[config.mk]
export PLATFORM = ihp-sg13g2
export DESIGN_NAME = neuron_accum_flat
export DESIGN_NICKNAME = d
export VERILOG_FILES = /design/src/rtl/ann_pkg.sv /design/src/rtl/neuron_accum_if.sv /design/src/rtl/neuron_sat.sv /design/src/rtl/neuron_accum.sv /design/src/flat_wrapper.sv
export SDC_FILE = /design/constraint.sdc
export NUM_CORES = 1
export LEC_CHECK = 0
export ABC_AREA = 1
export BUFFER_PORTS_ARGS = -buffer_cell sg13g2_buf_2
export CORE_MARGIN = 25
export CORE_UTILIZATION = 52
export DETAILED_ROUTE_END_ITERATION = 10
export GPL_ROUTABILITY_DRIVEN = 0
export MAX_ROUTING_LAYER = Metal4
export PLACE_DENSITY = 0.84
export SLEW_MARGIN = 20
export SYNTH_ARGS = -nofsm -noshare
export SYNTH_HDL_FRONTEND = slang
export SYNTH_HIERARCHICAL = 1
export SYNTH_SLANG_ARGS = --single-unit
[constraint.sdc]
create_clock -name clk -period 1.5 [get_ports clk]
set_input_delay 0.075 -clock clk [delete_from_list [all_inputs] [get_ports clk]]
set_output_delay 0.075 -clock clk [all_outputs]
set_load 0.01 [all_outputs]
[src/rtl/ann_pkg.sv]
// Shared types and constants for the ANN datapath neuron blocks.
//   state_t : neuron accumulator FSM states (ACC, FIN, OUT)
//   SUM_W   : width of the partial sum delivered by the adder stage
//   ACT_W   : width of one activation
//   SAT_MAX : value an activation is clamped to on overflow
package ann_pkg;

    localparam int SUM_W = 17;
    localparam int ACT_W = 16;
    localparam logic [ACT_W-1:0] SAT_MAX = 16'hFFFF;

    typedef enum logic [1:0] {
        ST_ACC = 2'd0,
        ST_FIN = 2'd1,
        ST_OUT = 2'd2
    } state_t;

endpackage

[src/rtl/neuron_accum_if.sv]
// Stream bundle between the adder stage, the neuron accumulator and the next layer.
//   sum_in/in_valid/in_ready        : partial-sum handshake, sum_in bit 0 = MSB
//   act_out/out_valid/out_ready     : activation handshake, act_out bit 0 = MSB
//   sat_flag                        : activation was clamped, qualified by out_valid
//   busy                            : a neuron is in progress
// slave modport = the accumulator, master modport = its environment.
interface neuron_accum_if;
    import ann_pkg::*;

    logic [0:SUM_W-1] sum_in;
    logic             in_valid;
    logic             in_ready;
    logic [0:ACT_W-1] act_out;
    logic             out_valid;
    logic             out_ready;
    logic             sat_flag;
    logic             busy;

    modport slave (
        input  sum_in, in_valid, out_ready,
        output in_ready, act_out, out_valid, sat_flag, busy
    );

    modport master (
        output sum_in, in_valid, out_ready,
        input  in_ready, act_out, out_valid, sat_flag, busy
    );

endinterface

[src/rtl/neuron_sat.sv]
// Combinational scaling of the final accumulator into one activation.
// Shifts right by SHIFT, optionally applies a thresholded ReLU, then clamps to 16 bits.
//   acc : accumulator value (ACC_W bits)
//   act : resulting activation (16 bits)
//   sat : high when act was clamped to SAT_MAX
// Optional feature macro: NEURON_THRESH_EN (thresholded ReLU with THRESH).
module neuron_sat
    import ann_pkg::*;
#(
    parameter int               ACC_W  = 20,
    parameter int               SHIFT  = 3,
    parameter logic [ACT_W-1:0] THRESH = 16'd0
) (
    input  logic [ACC_W-1:0] acc,
    output logic [ACT_W-1:0] act,
    output logic             sat
);

    localparam logic [ACC_W-1:0] MAX_W = ACC_W'(SAT_MAX);

    logic [ACC_W-1:0] r;
    logic [ACC_W-1:0] t;

    always_comb begin
        r = acc >> SHIFT;
`ifdef NEURON_THRESH_EN
        // The clamp runs after the threshold, so only a genuinely large result saturates.
        if (r <= ACC_W'(THRESH)) begin
            t = '0;
        end else begin
            t = r - ACC_W'(THRESH);
        end
`else
        t = r;
`endif
        if (t > MAX_W) begin
            act = SAT_MAX;
            sat = 1'b1;
        end else begin
            act = t[ACT_W-1:0];
            sat = 1'b0;
        end
    end

`ifndef NEURON_THRESH_EN
    logic [ACT_W-1:0] unused_thresh;
    assign unused_thresh = THRESH;
`endif

endmodule

[src/rtl/neuron_accum.sv]
// Neuron accumulator: sums N_TERMS partial sums, scales/saturates, emits one activation.
//   clk   : rising-edge clock
//   rst_n : asynchronous active-low reset, aborts any neuron in progress
//   bus   : neuron_accum_if.slave (input stream, output stream, sat_flag, busy)
// Optional feature macro: NEURON_THRESH_EN (handled inside neuron_sat).
//
// state | meaning
// ------+-----------------------------------------------------------
// ACC   | accepting partial sums, in_ready = 1
// FIN   | one cycle: register scaled/saturated activation, clear acc
// OUT   | out_valid = 1, hold act_out/sat_flag until out_ready
module neuron_accum
    import ann_pkg::*;
#(
    parameter int               N_TERMS = 8,
    parameter int               ACC_W   = 20,
    parameter int               SHIFT   = 3,
    parameter logic [ACT_W-1:0] THRESH  = 16'd0
) (
    input  logic           clk,
    input  logic           rst_n,
    neuron_accum_if.slave  bus
);

    localparam int CNT_W = $clog2(N_TERMS + 1);
    localparam logic [CNT_W-1:0] LAST = CNT_W'(N_TERMS - 1);

    state_t           state;
    state_t           state_nx;
    logic [ACC_W-1:0] acc;
    logic [CNT_W-1:0] cnt;
    logic [ACT_W-1:0] act_q;
    logic             sat_q;
    logic [ACT_W-1:0] sat_act;
    logic             sat_hit;
    logic [SUM_W-1:0] sum_val;
    logic             take;
    logic             last_term;
    logic             in_ready_c;
    logic             out_valid_c;

    // [0:16] port ordering maps positionally, so sum_val keeps the same numeric value.
    assign sum_val   = bus.sum_in;
    assign take      = bus.in_valid && in_ready_c;
    assign last_term = take && (cnt == LAST);

    always_ff @(posedge clk or negedge rst_n) begin
        if (!rst_n) begin
            state <= ST_ACC;
        end else begin
            state <= state_nx;
        end
    end

    always_comb begin
        state_nx    = state;
        in_ready_c  = 1'b0;
        out_valid_c = 1'b0;
        case (state)
            ST_ACC: begin
                in_ready_c = 1'b1;
                if (last_term) begin
                    state_nx = ST_FIN;
                end
            end
            ST_FIN: begin
                state_nx = ST_OUT;
            end
            ST_OUT: begin
                out_valid_c = 1'b1;
                if (bus.out_ready) begin
                    state_nx = ST_ACC;
                end
            end
            default: begin
                state_nx = ST_ACC;
            end
        endcase
    end

    always_ff @(posedge clk or negedge rst_n) begin
        if (!rst_n) begin
            acc   <= '0;
            cnt   <= '0;
            act_q <= '0;
            sat_q <= 1'b0;
        end else begin
            if (take) begin
                acc <= acc + ACC_W'(sum_val);
                cnt <= last_term ? '0 : cnt + 1'b1;
            end
            if (state == ST_FIN) begin
                act_q <= sat_act;
                sat_q <= sat_hit;
                acc   <= '0;
            end
        end
    end

    neuron_sat #(
        .ACC_W  (ACC_W),
        .SHIFT  (SHIFT),
        .THRESH (THRESH)
    ) u_sat (
        .acc (acc),
        .act (sat_act),
        .sat (sat_hit)
    );

    assign bus.in_ready  = in_ready_c;
    assign bus.out_valid = out_valid_c;
    assign bus.act_out   = act_q;
    assign bus.sat_flag  = sat_q;
    assign bus.busy      = (state != ST_ACC) || (cnt != '0);

endmodule

[src/flat_wrapper.sv]
// flat-port wrapper written by rule: the top's interface ports become plain ports
module neuron_accum_flat import ann_pkg::*;
#(
    parameter int               N_TERMS = 8,
    parameter int               ACC_W   = 20,
    parameter int               SHIFT   = 3,
    parameter logic [ACT_W-1:0] THRESH  = 16'd0
)
  (clk, rst_n, bus_sum_in, bus_in_valid, bus_out_ready, bus_in_ready, bus_act_out, bus_out_valid, bus_sat_flag, bus_busy);
  neuron_accum_if bus_i ();
  input  logic clk;
  input  logic rst_n;
  input wire logic [$bits(bus_i.sum_in)-1:0] bus_sum_in;
  input wire logic [$bits(bus_i.in_valid)-1:0] bus_in_valid;
  input wire logic [$bits(bus_i.out_ready)-1:0] bus_out_ready;
  output wire logic [$bits(bus_i.in_ready)-1:0] bus_in_ready;
  output wire logic [$bits(bus_i.act_out)-1:0] bus_act_out;
  output wire logic [$bits(bus_i.out_valid)-1:0] bus_out_valid;
  output wire logic [$bits(bus_i.sat_flag)-1:0] bus_sat_flag;
  output wire logic [$bits(bus_i.busy)-1:0] bus_busy;
  assign bus_i.sum_in = bus_sum_in;
  assign bus_i.in_valid = bus_in_valid;
  assign bus_i.out_ready = bus_out_ready;
  assign bus_in_ready = bus_i.in_ready;
  assign bus_act_out = bus_i.act_out;
  assign bus_out_valid = bus_i.out_valid;
  assign bus_sat_flag = bus_i.sat_flag;
  assign bus_busy = bus_i.busy;
  neuron_accum #(.N_TERMS(N_TERMS), .ACC_W(ACC_W), .SHIFT(SHIFT), .THRESH(THRESH)) u_core (.clk(clk), .rst_n(rst_n), .bus(bus_i));
endmodule
==> impl_metrics.env, run 1 <==
export IMPL_initial_core_util_pct=53.8
export IMPL_vias=2507
export IMPL_synth_top_cell_area_share_pct=46.6
export IMPL_num_io_pins=41
export IMPL_drt_first_pass_iters=4
export IMPL_synth_most_common_cell="nand2_1"
export IMPL_post_place_cells=385
export IMPL_overflow=0
export IMPL_clockBufferDepth=2
export IMPL_die_area_um2=20500
export IMPL_status="finished with violations"
export IMPL_final_core_util_pct=67.2
export IMPL_path_clk_slew_ns=0.05
export IMPL_max_vdd_ir_drop_mv=15.9
export IMPL_nets=461
export IMPL_die_w_um=143
export IMPL_whs_ns=0.0752
export IMPL_wl_um=9640
export IMPL_layout_setup_ws_ns=-0.344
export IMPL_synth_area_um2=4520
export IMPL_io_buffer_count=40
export IMPL_worst_endpoint_arrival_ns=1.96
export IMPL_taps=0
export IMPL_failed_checks="setup timing"
export IMPL_clkSinkCount=43
export IMPL_slew_viol_final=0
export IMPL_grt_start_max_net_pins=9
export IMPL_switching_share_pct=32.4
export IMPL_syn2layout_area_growth_pct=25.0
export IMPL_crit_required_ns=1.61
export IMPL_power_net_switching_w=0.00176
export IMPL_yosysTopAreaCell="dfrbpq_1"
export IMPL_end_kind="flop"
export IMPL_rsz0062_at_grt="yes"
export IMPL_cts_buffers=9
export IMPL_worst_pin_slew_ns=0.249
export IMPL_avgSynthCellArea_um2=14.6
export IMPL_slew_headroom_pct=90.1
export IMPL_netlist_instances=309
export IMPL_worstPathMaxFanout=4
export IMPL_cp_cell_sequence="nand2_2 -> o21ai_1 -> nand2_2 -> nand2_2 -> nand2_2 -> nand2_2 -> nand3_1 -> nand2_2 -> nand2_2 -> nand2_2 -> nand3_1 -> nand2_2 -> nand2_2 -> nand2_2 -> nand2_2 -> nand2_2 -> nand2_2 -> nand2_2 -> nand2_2 -> nand2_2 -> nand4_1 -> nand2_1 -> nand2_1"
export IMPL_rows=24
export IMPL_ys_ff_latch=43
export IMPL_netlist_cell_type_count=26
export IMPL_dr_first_iter_drc_count=213
export IMPL_core_um2=8400
export IMPL_hold_violations=0
export IMPL_hpwl_um=6620
export IMPL_clk_latency_ns=0.23
export IMPL_synthTopCellsByCount="51 x nand2_1, 49 x inv_1, 43 x dfrbpq_1, 27 x nand2_2, 25 x o21ai_1"
export IMPL_reg2reg_depth=23
export IMPL_yosys_top_cells_area="dfrbpq_1 47%, nand2_1 8.2%, mux2_1 6.8%, nand2_2 6.5%, inv_1 5.9%"
export IMPL_fin_crit_sh_pct=123
export IMPL_diodes=0
export IMPL_start_kind="flop"
export IMPL_path_common_cell="nand2_2"
export IMPL_crit_type="flop to flop"
export IMPL_wl_per_cell_um=21.7
export IMPL_pwr_share_clk_pct=9.3
export IMPL_viasPerCell=5.63
export IMPL_syn_num_nets=330
export IMPL_cts_tree="built"
export IMPL_seqCellArea_um2=2110
export IMPL_cp_num_buf_inv=0
export IMPL_cpLargestDelayFamily="simple AND/OR/NAND/NOR gates"
export IMPL_pwr_share_comb_pct=43.2
export IMPL_die_h_um=143
export IMPL_fmax_mhz=542
export IMPL_grt_pass1_wl_um=16200
export IMPL_power_density_nw_per_um2=961
export IMPL_drt_antenna_violating_nets=0
export IMPL_fin_skew_ns=0.00935
export IMPL_leakage_nw=210
export IMPL_reg2reg_slack_ns=-0.34
export IMPL_stdcell_count=445
export IMPL_sequentialPowerShare_pct=47.5
export IMPL_synth_ff_type="dfrbpq_1"
export IMPL_crit_path_max_incr_delay_ns=0.20
export IMPL_yosysWarnings=5
export IMPL_yosysSeqAreaShare_pct=46.6
export IMPL_antenna_found_initial=0
export IMPL_h_tree_depth=3
export IMPL_hp_class="input port to asynchronous set/reset pin"
export IMPL_maxCapViolations=0
export IMPL_cp_slowest_cell="dfrbpq_2"
export IMPL_period_minus_slack_ns=1.84
export IMPL_r2r_end="u_core/acc[19]"
export IMPL_internal_power_w=0.00367
export IMPL_drive_gt1_share_pct=20.7
export IMPL_nFillCells=399
export IMPL_drv_fanout=0
export IMPL_multi_input_area_um2=2050
export IMPL_reg2reg_from="u_core/acc[0]"
export IMPL_drc=0
export IMPL_finalSetupViolCount=12
export IMPL_first_global_vias=2548
export IMPL_track_usage_pct=9.97
export IMPL_power_w=0.00543
export IMPL_clk_root_buffer_cell="buf_4"
power by group through the flow:
| stage | combinational, W | clock [W] | sequential [W] |
|---|---|---|---|
| after floorplan | 0.00132 | 0 | 0.00259 |
| after global placement | 0.00188 | 0 | 0.00257 |
| after detailed placement | 0.00195 | 0 | 0.00260 |
| after CTS | 0.00229 | 0.000522 | 0.00258 |
| after global routing | 0.00266 | 0.000569 | 0.00264 |
| final | 0.00235 | 0.000504 | 0.00258 |
kinds of logic (layout without fill, tap and decap cells):
logic type,count (synthesis),in the layout,synth area share [%]
and+or+nand+nor,143,143,27.1
buffers and inverters,56,192,8.43
AOI/OAI and AO/OA,44,44,9.11
DFF,43,43,46.6
muxes,17,17,6.82
xor gates and xnor gates,6,6,1.93
cells in the final DEF (no fill, tap or decap), types with 2 or more instances in the layout:
master	n
dfrbpq_2	2
xnor2_1	2
nand2_1	50
mux2_1	17
nand4_1	2
nor2b_1	5
a21oi_2	3
buf_2	43
inv_1	54
buf_1	81
nor2b_2	2
o21ai_1	25
nor3_1	2
a21oi_1	14
nor2_1	24
a21o_1	2
dfrbpq_1	41
and2_1	2
nand2b_1	12
nand2_2	28
xor2_1	4
buf_8	2
nand3_1	14
buf_4	9
cell type report:
class                   instances  area share, %
flip-flops and latches         43           37.3
repair buffers                125           18.2
inverters                      51           5.17
multi-input cells             210           36.3
clock inverters                 5          0.482
clock buffers                  11           2.57
sequential cells by signal (all words and copies together), names as in the netlist:
name	count
u_core/acc	20
u_core/bus.act_out	16
u_core/bus.sat_flag	1
u_core/cnt	4
u_core/state	2
through the flow:
stage / cell area (µm²) / setup slack, ns / TNS (ns)
global placement: 5100 / -0.129 / -0.547
CTS: 5770 / -0.260 / -2.12
global route: 5650 / -0.451 / -3.71
detailed placement: 5100 / -0.250 / -1.20
finish: 5650 / -0.344 / -2.36
floorplan: 4520 / -0.0953 / -0.288
worst max path at each step:
stage / endpoint / slack [ns] / cells after the start / startpoint
2_1_floorplan: u_core/acc[19] / -0.1 / 23 / u_core/acc[0]
3_3_place_gp: u_core/acc[19] / -0.13 / 23 / u_core/acc[0]
3_5_place_dp: u_core/acc[18] / -0.25 / 23 / u_core/acc[0]
4_1_cts: u_core/acc[18] / -0.26 / 23 / u_core/acc[0]
5_1_grt: u_core/acc[19] / -0.45 / 23 / u_core/acc[0]
6_report: u_core/acc[19] / -0.34 / 23 / u_core/acc[0]
routing by layer:
| layer | part of all wire (%) | vias to the layer above | GRT usage (%) | wire length, µm |
|---|---|---|---|---|
| Metal1 | - | 1275 | - | - |
| Metal2 | 51 | 1105 | 18.7 | 4920 |
| Metal3 | 40 | 127 | 9.85 | 3830 |
| Metal4 | 9.3 | 0 | 1.42 | 895 |
| Metal5 | 0 | - | - | 0 |
repair_timing:
action                     CTS  global route
pin swaps                    5             5
setup endpoints to repair    7            14
hold endpoints to repair     1             0
setup buffers               67             5
hold buffers                 1             0
resized for setup            0             9
Note: power is estimated with default switching activity, not from simulation.
==> run 2, diff against run 1 <==
--- a/config.mk
+++ b/config.mk
@@ -13,6 +13,7 @@
 export GPL_ROUTABILITY_DRIVEN = 0
 export MAX_ROUTING_LAYER = Metal4
 export PLACE_DENSITY = 0.84
+export RECOVER_POWER = 50
 export SLEW_MARGIN = 20
 export SYNTH_ARGS = -nofsm -noshare
 export SYNTH_HDL_FRONTEND = slang
==> impl_metrics.env, run 2 (synthesized netlist as in run 1, its figures left out) <==
export IMPL_nFillCells=405
export IMPL_viasPerCell=5.72
export IMPL_clk_root_buffer_cell="buf_4"
export IMPL_fin_skew_ns=0.00841
export IMPL_wl_metal3_um=3870
export IMPL_post_place_cells=385
export IMPL_grt_start_max_net_pins=9
export IMPL_overflow=0
export IMPL_power_density_nw_per_um2=962
export IMPL_cts_buffers=9
export IMPL_whs_ns=0.131
export IMPL_clockBufferDepth=2
export IMPL_clkSinkCount=43
export IMPL_internal_power_w=0.00366
export IMPL_rsz0062_at_grt="yes"
export IMPL_final_cell_area_um2=5640
export IMPL_vias=2544
export IMPL_switching_share_pct=32.5
export IMPL_crit_required_ns=1.61
export IMPL_maxCapViolations=0
export IMPL_hold_violations=0
export IMPL_seqCellArea_um2=2110
export IMPL_failed_checks="setup timing"
export IMPL_first_global_vias=2548
export IMPL_dpl_cell_area_um2=5100
export IMPL_fin_crit_sh_pct=123
export IMPL_antenna_found_initial=0
export IMPL_layout_setup_ws_ns=-0.345
export IMPL_nets=461
export IMPL_cts_tree="built"
export IMPL_max_vdd_ir_drop_mv=15.9
export IMPL_taps=0
export IMPL_h_tree_depth=3
export IMPL_drv_fanout=0
export IMPL_status="finished with violations"
export IMPL_hp_class="input port to flop"
export IMPL_drc=0
export IMPL_die_area_um2=20500
export IMPL_layout_common_cells="87 x buf_1, 54 x inv_1, 50 x nand2_1, 41 x dfrbpq_1, 37 x buf_2"
export IMPL_pwr_share_clk_pct=9.3
export IMPL_diodes=0
export IMPL_sequentialPowerShare_pct=47.6
export IMPL_clk_latency_ns=0.23
export IMPL_path_clk_slew_ns=0.04
export IMPL_hpwl_um=6620
export IMPL_wl_um=9660
export IMPL_metal4_length_um=832
export IMPL_track_usage_pct=9.97
export IMPL_fmax_mhz=542
export IMPL_pwr_share_comb_pct=43.1
export IMPL_crit_type="flop to flop"
export IMPL_die_w_um=143
export IMPL_end_kind="flop"
export IMPL_num_io_pins=41
export IMPL_stdcell_count=445
export IMPL_worstPathMaxFanout=4
export IMPL_power_net_switching_w=0.00176
export IMPL_largest_reg_flops=20
export IMPL_core_um2=8400
export IMPL_multi_input_area_um2=2050
export IMPL_slew_viol_final=0
export IMPL_slew_headroom_pct=90.1
export IMPL_drt_first_pass_iters=4
export IMPL_top_register="u_core/acc"
export IMPL_grt_pass1_wl_um=16200
export IMPL_worst_endpoint_arrival_ns=1.96
export IMPL_drt_antenna_violating_nets=0
export IMPL_final_common_cell="buf_1"
export IMPL_period_minus_slack_ns=1.84
export IMPL_syn2layout_area_growth_pct=24.7
export IMPL_start_kind="flop"
export IMPL_leakage_nw=209
export IMPL_drive_gt1_share_pct=19.3
export IMPL_worst_pin_slew_ns=0.248
export IMPL_finalSetupViolCount=12
export IMPL_wl_per_cell_um=21.7
export IMPL_wirelength_metal2_um=4950
export IMPL_die_h_um=143
export IMPL_dr_first_iter_drc_count=192
export IMPL_initial_core_util_pct=53.8
export IMPL_io_buffer_count=40
export IMPL_rows=24
## run 2: power groups by stage
stage / logic (W) / registers (W) / clock network (W)
after floorplan: 0.00132 / 0.00259 / 0
after global placement: 0.00188 / 0.00257 / 0
after detailed placement: 0.00195 / 0.00260 / 0
after CTS: 0.00229 / 0.00258 / 0.000522
after global routing: 0.00265 / 0.00264 / 0.000569
final: 0.00234 / 0.00258 / 0.000503
## run 2: worst paths after layout
check	from	endpoint	slack, ns	cells past startpoint
setup / recovery	u_core/acc[0]	u_core/acc[19]	-0.34	23
hold / removal	bus_in_valid	u_core/cnt[0]	0.13	3
setup reg to reg	u_core/acc[0]	u_core/acc[19]	-0.34	23
hold reg to reg	u_core/cnt[3]	u_core/cnt[3]	0.30	2
max in group asynchronous	rst_n	u_core/state[1]	0.81	3
min in group asynchronous	rst_n	u_core/bus.act_out[8]	0.14	1
## run 2: final cells by class
type	instances	area share (%)
Sequential cell	43	37.4
Multi-Input combinational cell	210	36.3
Timing Repair Buffer	125	18.0
Inverter	51	5.18
Clock buffer	11	2.57
Clock inverter	5	0.483
## run 2: layer usage
layer	global-route usage [%]	vias to the layer above	share of wire, %
Metal2	18.7	1133	51
Metal3	9.85	133	40
Metal1	-	1278	-
Metal4	1.42	0	8.6
Metal5	-	-	0
## run 2: critical path, stage by stage, from the launching register on
cell	delay, ns
dfrbpq_2	0.19
nand2_2	0.05
o21ai_1	0.16
nand2_2	0.09
nand2_2	0.06
nand2_2	0.06
nand2_2	0.04
nand3_1	0.09
nand2_2	0.05
nand2_2	0.06
nand2_2	0.04
nand3_1	0.10
nand2_2	0.06
nand2_2	0.06
nand2_2	0.05
nand2_2	0.06
nand2_2	0.04
nand2_2	0.06
nand2_2	0.04
nand2_2	0.09
nand2_2	0.05
nand4_1	0.12
nand2_1	0.06
nand2_1	0.04
## run 2: per-stage QoR
| stage | TNS (ns) | worst slack [ns] | utilization [%] | power (W) |
|---|---|---|---|---|
| final | -2.38 | -0.345 | 67.1 | 0.00542 |
| after global routing | -3.71 | -0.451 | 67.1 | 0.00586 |
| after CTS | -2.12 | -0.260 | 68.7 | 0.00539 |
| after detailed placement | -1.20 | -0.250 | 60.7 | 0.00455 |
| after global placement | -0.547 | -0.129 | 60.7 | 0.00445 |
| after floorplan | -0.288 | -0.0953 | - | 0.00390 |
## run 2: timing repair
action / 4_1_cts / 5_1_grt
endpoints found under the setup margin: 7 / 14
endpoints found under the hold margin: 1 / 0
pin swaps: 5 / 5
resized for setup: 0 / 9
setup buffers: 67 / 5
hold buffers: 1 / 0
==> run 3, diff against run 2 <==
==> constraint.sdc (replaced) <==
create_clock -name clk -period 1.5 [get_ports clk]
set_input_delay 0 -clock clk [delete_from_list [all_inputs] [get_ports clk]]
set_output_delay 0 -clock clk [all_outputs]
set_load 0.01 [all_outputs]
==> impl_metrics.env, run 3 (synthesized netlist as in run 1, its figures left out) <==
export IMPL_status="finished with violations"
export IMPL_failed_checks="setup timing"
export IMPL_crit_path_max_incr_delay_ns=0.20
export IMPL_leakage_nw=212
export IMPL_crit_end="u_core/acc[16]"
export IMPL_crit_start="u_core/acc[0]"
export IMPL_path_common_cell="nand2_2"
export IMPL_initial_core_util_pct=53.8
export IMPL_top_register="u_core/acc"
export IMPL_crit_required_ns=1.60
export IMPL_start_kind="flop"
export IMPL_io_buffer_count=40
export IMPL_drt_antenna_violating_nets=0
export IMPL_diodes=0
export IMPL_clk_root_buffer_cell="buf_4"
export IMPL_fin_skew_ns=0.00714
export IMPL_finalSetupViolCount=12
export IMPL_r2r_end="u_core/acc[16]"
export IMPL_hpwl_um=6700
export IMPL_vias=2423
export IMPL_maxCapViolations=0
export IMPL_first_global_vias=2518
export IMPL_post_place_cells=384
export IMPL_grt_start_max_net_pins=9
export IMPL_num_io_pins=41
export IMPL_die_w_um=143
export IMPL_dpl_worst_slack_ns=-0.219
export IMPL_die_h_um=143
export IMPL_worstPathMaxFanout=3
export IMPL_pwr_share_comb_pct=42.1
export IMPL_antenna_found_initial=0
export IMPL_whs_ns=0.0571
export IMPL_drt_first_pass_iters=4
export IMPL_drv_fanout=0
export IMPL_multi_input_area_um2=2080
export IMPL_layout_common_cells="86 x buf_1, 54 x inv_1, 48 x nand2_1, 41 x dfrbpq_1, 30 x nand2_2"
export IMPL_slew_viol_final=0
export IMPL_layout_setup_ws_ns=-0.425
export IMPL_drive_gt1_share_pct=18.7
export IMPL_clkSinkCount=43
export IMPL_crit_type="flop to flop"
export IMPL_track_usage_pct=9.40
export IMPL_rsz0062_at_grt="yes"
export IMPL_clk_latency_ns=0.23
export IMPL_slew_headroom_pct=90.2
export IMPL_power_w=0.00533
export IMPL_fmax_mhz=519
export IMPL_sequentialPowerShare_pct=48.4
export IMPL_die_area_um2=20500
export IMPL_overflow=0
export IMPL_taps=0
export IMPL_clockBufferDepth=2
export IMPL_cts_tree="built"
export IMPL_hold_violations=0
export IMPL_reg2reg_depth=24
export IMPL_fin_crit_sh_pct=128
export IMPL_cts_buffers=9
export IMPL_fin_setup_tns_ns=-2.95
export IMPL_period_minus_slack_ns=1.93
export IMPL_rows=24
export IMPL_nFillCells=422
export IMPL_max_vdd_ir_drop_mv=12.8
export IMPL_seqCellArea_um2=2110
export IMPL_nets=450
export IMPL_final_common_cell="buf_1"
export IMPL_cp_cell_sequence="nand2_2 -> o21ai_1 -> buf_1 -> nand2_2 -> nand2_2 -> nand2_2 -> nand2_2 -> nand3_1 -> nand2_2 -> nand2_2 -> nand2_2 -> nand3_1 -> nand2_2 -> nand2_2 -> nand2_2 -> nand2_2 -> nand2_2 -> nand2_2 -> nand2_2 -> nand2_2 -> buf_2 -> a21oi_2 -> o21ai_1 -> o21ai_1"
export IMPL_end_kind="flop"
export IMPL_syn2layout_area_growth_pct=23.3
export IMPL_min_from="bus_in_valid"
export IMPL_hp_class="input port to flop"
export IMPL_dr_first_iter_drc_count=213
export IMPL_core_um2=8400
export IMPL_power_net_switching_w=0.00172
export IMPL_viasPerCell=5.58
export IMPL_cp_slowest_cell="dfrbpq_2"
export IMPL_reg2reg_slack_ns=-0.43
export IMPL_h_tree_depth=3
export IMPL_grt_pass1_wl_um=15400
export IMPL_reg2reg_from="u_core/acc[0]"
export IMPL_path_clk_slew_ns=0.04
export IMPL_internal_power_w=0.00361
export IMPL_wl_per_cell_um=21.1
export IMPL_switching_share_pct=32.3
export IMPL_power_density_nw_per_um2=955
export IMPL_wl_um=9170
export IMPL_pwr_share_clk_pct=9.5
export IMPL_worst_pin_slew_ns=0.247
export IMPL_largest_reg_flops=20
export IMPL_worst_endpoint_arrival_ns=2.02
export IMPL_stdcell_count=434
export IMPL_drc=0
[run 3: cell count changes in the layout (fill, tap and decap cells not counted), sizes merged]
| cell | change |
|---|---|
| buf | -12 |
| dlygate4sd3 | +1 |
[run 3: routing by layer]
metal   GRT usage [%]  wire length [µm]
Metal2           18.2              4780
Metal3           9.20              3700
Metal4          0.896               689
Metal5              -                 0
[run 3: power groups by stage]
| stage | combinational (W) | sequential, W | clock, W |
|---|---|---|---|
| after floorplan | 0.00132 | 0.00259 | 0 |
| after detailed placement | 0.00196 | 0.00259 | 0 |
| after global routing | 0.00253 | 0.00263 | 0.000570 |
| final | 0.00225 | 0.00258 | 0.000505 |
| after CTS | 0.00225 | 0.00258 | 0.000519 |
| after global placement | 0.00188 | 0.00257 | 0 |
[run 3: worst max-delay path, delay by kind of cell, from the launching register on]
family | cells | cell delay, ns
flip-flops | 1 | 0.20
AO/OA/AOI/OAI | 4 | 0.31
AND/OR/NAND/NOR | 18 | 1.09
buffers and inverters | 2 | 0.22
[run 3: repair_timing]
action,4_1_cts,5_1_grt
setup buffers,56,8
hold endpoints to repair,3,0
resized for setup,4,18
hold buffers,2,0
endpoints found under the setup margin,7,15
cloned,0,0
pin swaps,3,7
[run 3: worst min path at each step]
stage	to	slack [ns]	depth (start not counted)
2_1_floorplan	u_core/state[1]	0.08	1
3_3_place_gp	u_core/state[1]	0.15	2
3_5_place_dp	u_core/state[1]	0.15	2
4_1_cts	u_core/acc[15]	0.05	4
5_1_grt	u_core/cnt[0]	0.04	3
6_report	u_core/cnt[0]	0.06	3
[run 3: area by class of cell]
cell class              instances  share of cell area [%]
multi-input cells             210                    37.2
inverters                      51                    5.24
repair buffers                114                    16.6
clock inverters                 5                   0.488
clock buffers                  11                    2.60
flip-flops and latches         43                    37.8
[run 3: per-stage QoR]
step	utilization, %	instance area (µm²)
2_1_floorplan	-	4520
3_3_place_gp	60.6	5090
3_5_place_dp	60.6	5090
4_1_cts	67.9	5710
5_1_grt	66.3	5580
6_report	66.3	5580
